`config.mk`:
```
export PLATFORM = ihp-sg13g2
export DESIGN_NAME = wb_regfile_flat
export DESIGN_NICKNAME = d
export VERILOG_FILES = /design/src/rtl/wb_regfile_pkg.sv /design/src/rtl/wb_regfile_if.sv /design/src/rtl/wb_regfile_regfile_2r1w.sv /design/src/rtl/wb_regfile.sv /design/src/flat_wrapper.sv
export SDC_FILE = /design/constraint.sdc
export NUM_CORES = 2
export LEC_CHECK = 0
export BUFFER_PORTS_ARGS = -buffer_cell sg13g2_buf_4
export CAP_MARGIN = 20
export CORE_UTILIZATION = 27
export CTS_CLUSTER_DIAMETER = 120
export DETAILED_ROUTE_END_ITERATION = 8
export GPL_TIMING_DRIVEN = 0
export PLACE_DENSITY = 0.54
export SYNTH_ARGS = -nofsm -noshare
export SYNTH_HDL_FRONTEND = slang
export SYNTH_SLANG_ARGS = --single-unit
```
`constraint.sdc`:
```
create_clock -name clk -period 26.3 [get_ports clk]
set_input_delay 5.26 -clock clk [delete_from_list [all_inputs] [get_ports clk]]
set_output_delay 5.26 -clock clk [all_outputs]
set_load 0.05 [all_outputs]
```
`src/rtl/wb_regfile_pkg.sv`:
```
// Shared CPU definitions for the writeback stage: widths, register indices and
// the writeback result-select encodings.
package wb_regfile_pkg;

    localparam int PC_BITS    = 32;
    localparam int REG_ADDR_W = 5;
    localparam int NUM_REGS   = 32;

    // mem_to_reg encodings; 2'b11 is reserved and behaves like ALU select
    localparam logic [1:0] WB_SEL_ALU = 2'b00;
    localparam logic [1:0] WB_SEL_MEM = 2'b01;
    localparam logic [1:0] WB_SEL_PC4 = 2'b10;

    localparam int REG_ZERO = 0;
    localparam int REG_RA   = 31;

endpackage

```
`src/rtl/wb_regfile_if.sv`:
```
// MEM/WB-to-writeback bundle plus decode read ports and forwarding outputs.
interface wb_regfile_if #(
    parameter int DATA_W     = wb_regfile_pkg::PC_BITS,
    parameter int REG_ADDR_W = wb_regfile_pkg::REG_ADDR_W
);

    logic                  reg_write_wb;
    logic [1:0]            mem_to_reg_wb;
    logic [DATA_W-1:0]     alu_out_wb;
    logic [DATA_W-1:0]     read_data_wb;
    logic [DATA_W-1:0]     pc_plus_4wb;
    logic [REG_ADDR_W-1:0] write_reg_wb;
    logic                  valid_wb;
    logic [REG_ADDR_W-1:0] ra1;
    logic [REG_ADDR_W-1:0] ra2;

    logic [DATA_W-1:0]     rd1;
    logic [DATA_W-1:0]     rd2;
    logic [DATA_W-1:0]     result_wb;
    logic                  fwd_we_wb;
    logic [REG_ADDR_W-1:0] fwd_dst_wb;
    logic [31:0]           instret;

    modport master (
        output reg_write_wb, mem_to_reg_wb, alu_out_wb, read_data_wb, pc_plus_4wb,
               write_reg_wb, valid_wb, ra1, ra2,
        input  rd1, rd2, result_wb, fwd_we_wb, fwd_dst_wb, instret
    );

    modport slave (
        input  reg_write_wb, mem_to_reg_wb, alu_out_wb, read_data_wb, pc_plus_4wb,
               write_reg_wb, valid_wb, ra1, ra2,
        output rd1, rd2, result_wb, fwd_we_wb, fwd_dst_wb, instret
    );

endinterface

```
`src/rtl/wb_regfile_regfile_2r1w.sv`:
```
// 2-read/1-write register file with hardwired-zero entry 0 and same-cycle
// write-through bypass on both read ports.
module regfile_2r1w #(
    parameter int DATA_W     = wb_regfile_pkg::PC_BITS,
    parameter int REG_ADDR_W = wb_regfile_pkg::REG_ADDR_W,
    parameter int NUM_REGS   = wb_regfile_pkg::NUM_REGS
) (
    input  logic                  clk,
    input  logic                  rst,
    input  logic                  we,
    input  logic [REG_ADDR_W-1:0] wa,
    input  logic [DATA_W-1:0]     wd,
    input  logic [REG_ADDR_W-1:0] ra1,
    input  logic [REG_ADDR_W-1:0] ra2,
    output logic [DATA_W-1:0]     rd1,
    output logic [DATA_W-1:0]     rd2
);

    import wb_regfile_pkg::*;

    localparam logic [REG_ADDR_W-1:0] ZERO_IDX = REG_ADDR_W'(REG_ZERO);

    logic [DATA_W-1:0] regs [NUM_REGS];

    // NOTE: the whole array is cleared on reset, so it is built from flops
    // rather than a RAM macro; a RAM cannot be reset in one cycle.
    always_ff @(posedge clk or posedge rst) begin
        if (rst) begin
            for (int i = 0; i < NUM_REGS; i++) begin
                regs[i] <= '0;
            end
        end else if (we && wa != ZERO_IDX) begin
            regs[wa] <= wd;
        end
    end

    // Index 0 wins over the bypass so $0 reads as zero even if a write targets it.
    always_comb begin
        rd1 = regs[ra1];
        if (ra1 == ZERO_IDX) begin
            rd1 = '0;
        end else if (we && ra1 == wa) begin
            rd1 = wd;
        end
    end

    always_comb begin
        rd2 = regs[ra2];
        if (ra2 == ZERO_IDX) begin
            rd2 = '0;
        end else if (we && ra2 == wa) begin
            rd2 = wd;
        end
    end

endmodule

```
`src/rtl/wb_regfile.sv`:
```
// Writeback stage: selects the result, commits it to the register file,
// drives the forwarding outputs and counts retired instructions.
module wb_regfile #(
    parameter int DATA_W     = wb_regfile_pkg::PC_BITS,
    parameter int REG_ADDR_W = wb_regfile_pkg::REG_ADDR_W,
    parameter int NUM_REGS   = wb_regfile_pkg::NUM_REGS
) (
    input  logic          clk,
    input  logic          rst,
    wb_regfile_if.slave   bus
);

    import wb_regfile_pkg::*;

    localparam logic [REG_ADDR_W-1:0] ZERO_IDX = REG_ADDR_W'(REG_ZERO);

    logic [DATA_W-1:0] result;
    logic              we;
    logic [31:0]       instret_cnt;

    // NOTE: the default assignment ahead of the case keeps this purely
    // combinational for every select value, so no latch is inferred.
    always_comb begin
        result = bus.alu_out_wb;
        case (bus.mem_to_reg_wb)
            WB_SEL_MEM: result = bus.read_data_wb;
            WB_SEL_PC4: result = bus.pc_plus_4wb;
            default:    result = bus.alu_out_wb;
        endcase
    end

    // Bubbles and writes to $0 are invisible to both the file and the forwarding unit.
    assign we = bus.reg_write_wb & bus.valid_wb & (bus.write_reg_wb != ZERO_IDX);

    assign bus.result_wb  = result;
    assign bus.fwd_we_wb  = we;
    assign bus.fwd_dst_wb = we ? bus.write_reg_wb : ZERO_IDX;

    regfile_2r1w #(
        .DATA_W     (DATA_W),
        .REG_ADDR_W (REG_ADDR_W),
        .NUM_REGS   (NUM_REGS)
    ) u_rf (
        .clk (clk),
        .rst (rst),
        .we  (we),
        .wa  (bus.write_reg_wb),
        .wd  (result),
        .ra1 (bus.ra1),
        .ra2 (bus.ra2),
        .rd1 (bus.rd1),
        .rd2 (bus.rd2)
    );

    // NOTE: sequential state uses non-blocking assignments so every flop
    // samples pre-edge values regardless of process ordering.
    always_ff @(posedge clk or posedge rst) begin
        if (rst) begin
            instret_cnt <= '0;
        end else if (bus.valid_wb) begin
            instret_cnt <= instret_cnt + 32'd1;
        end
    end

    assign bus.instret = instret_cnt;

    a_fwd_dst_idle: assert property (@(posedge clk) !bus.fwd_we_wb |-> bus.fwd_dst_wb == ZERO_IDX);
    a_zero_read1:   assert property (@(posedge clk) bus.ra1 == ZERO_IDX |-> bus.rd1 == '0);
    a_zero_read2:   assert property (@(posedge clk) bus.ra2 == ZERO_IDX |-> bus.rd2 == '0);

endmodule

```
`src/flat_wrapper.sv`:
```
// flat-port wrapper written by rule: the top's interface ports become plain ports
module wb_regfile_flat import wb_regfile_pkg::*;
#(
    parameter int DATA_W     = wb_regfile_pkg::PC_BITS,
    parameter int REG_ADDR_W = wb_regfile_pkg::REG_ADDR_W,
    parameter int NUM_REGS   = wb_regfile_pkg::NUM_REGS
)
  (clk, rst, bus_reg_write_wb, bus_mem_to_reg_wb, bus_alu_out_wb, bus_read_data_wb, bus_pc_plus_4wb, bus_write_reg_wb, bus_valid_wb, bus_ra1, bus_ra2, bus_rd1, bus_rd2, bus_result_wb, bus_fwd_we_wb, bus_fwd_dst_wb, bus_instret);
  wb_regfile_if #(.DATA_W(DATA_W), .REG_ADDR_W(REG_ADDR_W)) bus_i ();
  input  logic clk;
  input  logic rst;
  input wire logic [$bits(bus_i.reg_write_wb)-1:0] bus_reg_write_wb;
  input wire logic [$bits(bus_i.mem_to_reg_wb)-1:0] bus_mem_to_reg_wb;
  input wire logic [$bits(bus_i.alu_out_wb)-1:0] bus_alu_out_wb;
  input wire logic [$bits(bus_i.read_data_wb)-1:0] bus_read_data_wb;
  input wire logic [$bits(bus_i.pc_plus_4wb)-1:0] bus_pc_plus_4wb;
  input wire logic [$bits(bus_i.write_reg_wb)-1:0] bus_write_reg_wb;
  input wire logic [$bits(bus_i.valid_wb)-1:0] bus_valid_wb;
  input wire logic [$bits(bus_i.ra1)-1:0] bus_ra1;
  input wire logic [$bits(bus_i.ra2)-1:0] bus_ra2;
  output wire logic [$bits(bus_i.rd1)-1:0] bus_rd1;
  output wire logic [$bits(bus_i.rd2)-1:0] bus_rd2;
  output wire logic [$bits(bus_i.result_wb)-1:0] bus_result_wb;
  output wire logic [$bits(bus_i.fwd_we_wb)-1:0] bus_fwd_we_wb;
  output wire logic [$bits(bus_i.fwd_dst_wb)-1:0] bus_fwd_dst_wb;
  output wire logic [$bits(bus_i.instret)-1:0] bus_instret;
  assign bus_i.reg_write_wb = bus_reg_write_wb;
  assign bus_i.mem_to_reg_wb = bus_mem_to_reg_wb;
  assign bus_i.alu_out_wb = bus_alu_out_wb;
  assign bus_i.read_data_wb = bus_read_data_wb;
  assign bus_i.pc_plus_4wb = bus_pc_plus_4wb;
  assign bus_i.write_reg_wb = bus_write_reg_wb;
  assign bus_i.valid_wb = bus_valid_wb;
  assign bus_i.ra1 = bus_ra1;
  assign bus_i.ra2 = bus_ra2;
  assign bus_rd1 = bus_i.rd1;
  assign bus_rd2 = bus_i.rd2;
  assign bus_result_wb = bus_i.result_wb;
  assign bus_fwd_we_wb = bus_i.fwd_we_wb;
  assign bus_fwd_dst_wb = bus_i.fwd_dst_wb;
  assign bus_instret = bus_i.instret;
  wb_regfile #(.DATA_W(DATA_W), .REG_ADDR_W(REG_ADDR_W), .NUM_REGS(NUM_REGS)) u_core (.clk(clk), .rst(rst), .bus(bus_i));
endmodule
```
==> metrics <==
global placement routability congestion=0.645; top-count cell post-synth=o21ai_1; maxcap violations=0; LEAKAGE=16.8 uW; Routed WL=493 mm; DRT iter0 DRCs=9075; Remaining Overflow, GRT=0; first-pass GRT wire length=620 mm; final-report hold violation count=0; DR vias/cell=8.76; largest family of logic cells by synthesized area=multiplexers; Sum Neg Setup Slack=0 ns; largest cells by area after synthesis=dfrbpq_1 (49%), mux4_1 (15%), o21ai_1 (11%), nand2_1 (8.2%), mux2_1 (3.1%); clock latency on the worst-skew pair=0.44 ns; Hold WC Path Type=flop to flop; clock-pin slew on the worst setup and hold paths=0.02 ns; clock group share of total power=32.0%; placed inst area=111000 sq um; slew margin rel.=59.5%; area leader, netlist=dfrbpq_1; Syn Nets=5585; slowest cell on the critical path=buf_1; Design Area, Final=119000 sq um; antenna viol nets, final=0; Synth top area share=49.2%; Fin Clk Skew=0.00391 ns; largest net degree at the start of global routing=17; Sw Ratio=23.2%; fin crit share=60.0%; initial antenna violation count=6; #FFs+latches synth=1024; max-fanout violation count=1; average wire per standard cell=74.7 um; internal power=3690 uW; tapcell count=0; Crit path max-delay family=buffers and inverters; Syn Inst Count=5468; Worst VDD drop=1.19 mV; Core Region=376000 sq um; Design Power=4820 uW; post-layout util=31.6%; cts hold-fix bufs=0; top cells by count, synth=o21ai_1 (1202), nand2_1 (1154), dfrbpq_1 (1024); XOR/XNOR share of the synthesized area=0.598%; CTS buffer count=178; nets=6713; Mean Syn Cell Area=18.6 sq um; die area=422000 sq um; CTS root buf=buf_16; Post-synth top flop=dfrbpq_1; chip height=650 um; Pre-antenna DRT Iters=6; synthesis-to-layout area growth=16.4%; RSZ-0062 raised after global routing=false; register area share after synthesis=49.2%; Longest Clk Path Bufs=4; Residual DRC=0; Worst Setup End Kind=output pin; Cell variety after synth=33; Synthesis Warnings=1; worst-margin pin slew=1.02 ns; width of the die=650 um; Starting Density=27.1%; Net Switching=1120 uW; crit path DAT=10.52 ns; row count=162; mux share of post-synthesis cell area=17.8%; power share of the sequential group=52.8%; min Tclk post-route=15.78 ns; Gate power share=15.2%; Slowest Stage Delay on Critical Path=0.72 ns; most used cell, CP=buf_1; post-synthesis simple-gate area fraction=12.7%; PostCTS Resize Cnt=0; dpl hpwl=400 mm; Setup-failing EPs final=0; max-slew violation count=0; failing checks=max-fanout violations; CTS H-tree depth=5; IO Port Bufs=232; Buf/Inv on CP=11; synthesized cell area=102000 sq um; outcome=complete, but fails checks; critical path, cell by cell=buf_2 > buf_1 > buf_4 > buf_1 > buf_2 > buf_1 > buf_4 > buf_1 > buf_4 > buf_1 > a221oi_1 > o21ai_1 > nand3_1 > o21ai_1 > buf_4; Worst Path Max Fanout=8; I/O pin total=251; post-synthesis compound-gate area fraction=14.0%; post-CTS setup buffers=0; vias in the first global route=53277; CTS tree=built; power per cell area=40.6 nW/um^2; Critical Path RT=21.04 ns; vias=57799; Num Clock Sinks=1024; total track usage=14.5%; startpoint types=input port; layout cell share with drive strength beyond 1=11.7%; Crit Path Class=input port to output pin; Achievable Freq=63.4 MHz
## cells by family (layout without fill, tap and decap cells)
family | after synthesis | in the layout
AND/OR/NAND/NOR | 1656 | 1656
multiplexers | 569 | 569
other | 0 | 2
flip-flops | 1024 | 1024
XOR/XNOR | 42 | 42
AO/OA/AOI/OAI | 1484 | 1484
buffers and inverters | 693 | 1823
## sequential cells by signal (all words and copies together) (netlist names)
name	flops
u_core.bus.instret	32
u_core.u_rf.regs	992
## area by class of cell
type	count	area, sq um
timing repair buffer	948	8580
clock inverter	2	10.9
sequential	1024	50200
multi-input combinational	3751	46000
antenna	2	10.9
buffer	637	5500
inverter	56	305
clock buffer	180	8160
fill	24177	257000
## path summary, 6_finish.rpt
path	cells after the start	slack, ns	end	from
setup / recovery	15	10.52	bus_rd2[16]	bus_ra2[1]
hold / removal	1	0.28	u_core.bus.instret[31]	u_core.bus.instret[31]
setup reg to reg	9	24.70	u_core.bus.instret[31]	u_core.bus.instret[0]
hold reg to reg	1	0.28	u_core.bus.instret[31]	u_core.bus.instret[31]
max in group asynchronous	8	19.24	u_core.u_rf.regs[583]	rst
min in group asynchronous	4	5.71	u_core.u_rf.regs[48]	rst
## per-layer routing
layer	wire, um	track usage, %	vias up
Metal5	23400	1.89	-
Metal2	175000	27.8	28148
Metal4	83800	6.00	1105
Metal1	-	-	23058
Metal3	210000	22.8	5488
## layout by cell type (no fill, tap or decap), types with 2 or more instances in the layout
master	n
mux2_1	175
inv_1	58
and3_1	3
buf_8	2
o21ai_1	1202
buf_2	321
a21oi_1	50
buf_4	265
a21o_1	16
nand3_1	87
buf_16	181
buf_1	996
nor4_1	20
nor3_1	50
and4_1	3
dfrbpq_1	1024
nand3b_1	3
mux4_1	394
xnor2_1	26
nor2_1	112
or4_1	4
or2_1	20
antennanp	2
nand2_1	1154
nor2b_1	31
nor3_2	2
a22oi_1	111
nand4_1	25
xor2_1	16
a221oi_1	105
or3_1	2
nand2b_1	106
and2_1	33
## worst reg2reg max path: cells and delay by family (launching register included)
family | cells | stage delay, ns
xor+xnor | 1 | 0.11
flops | 1 | 0.20
buf+inv | 3 | 0.33
simple gates | 5 | 0.86
## per-stage QoR
| stage | worst slack, ns | cells | hold WS [ns] |
|---|---|---|---|
| after CTS | 10.79 | 6598 | 0.282 |
| after global routing | 10.70 | 6599 | 0.300 |
| after floorplan | 3.69 | 5468 | 0.270 |
| final | 10.52 | 6600 | 0.280 |
| after detailed placement | 10.82 | 6416 | 0.275 |
| after global placement | -4.57 | 5700 | 0.274 |
## power groups by stage
stage | Sequential, uW | Combinational [uW] | Clock [uW]
3_5_place_dp | 2550 | 698 | 0
3_3_place_gp | 2750 | 644 | 0
4_1_cts | 2540 | 701 | 1510
2_1_floorplan | 2640 | 397 | 0
6_report | 2550 | 732 | 1550
5_1_grt | 2560 | 749 | 1560
Note: power is estimated with default switching activity, not from simulation.
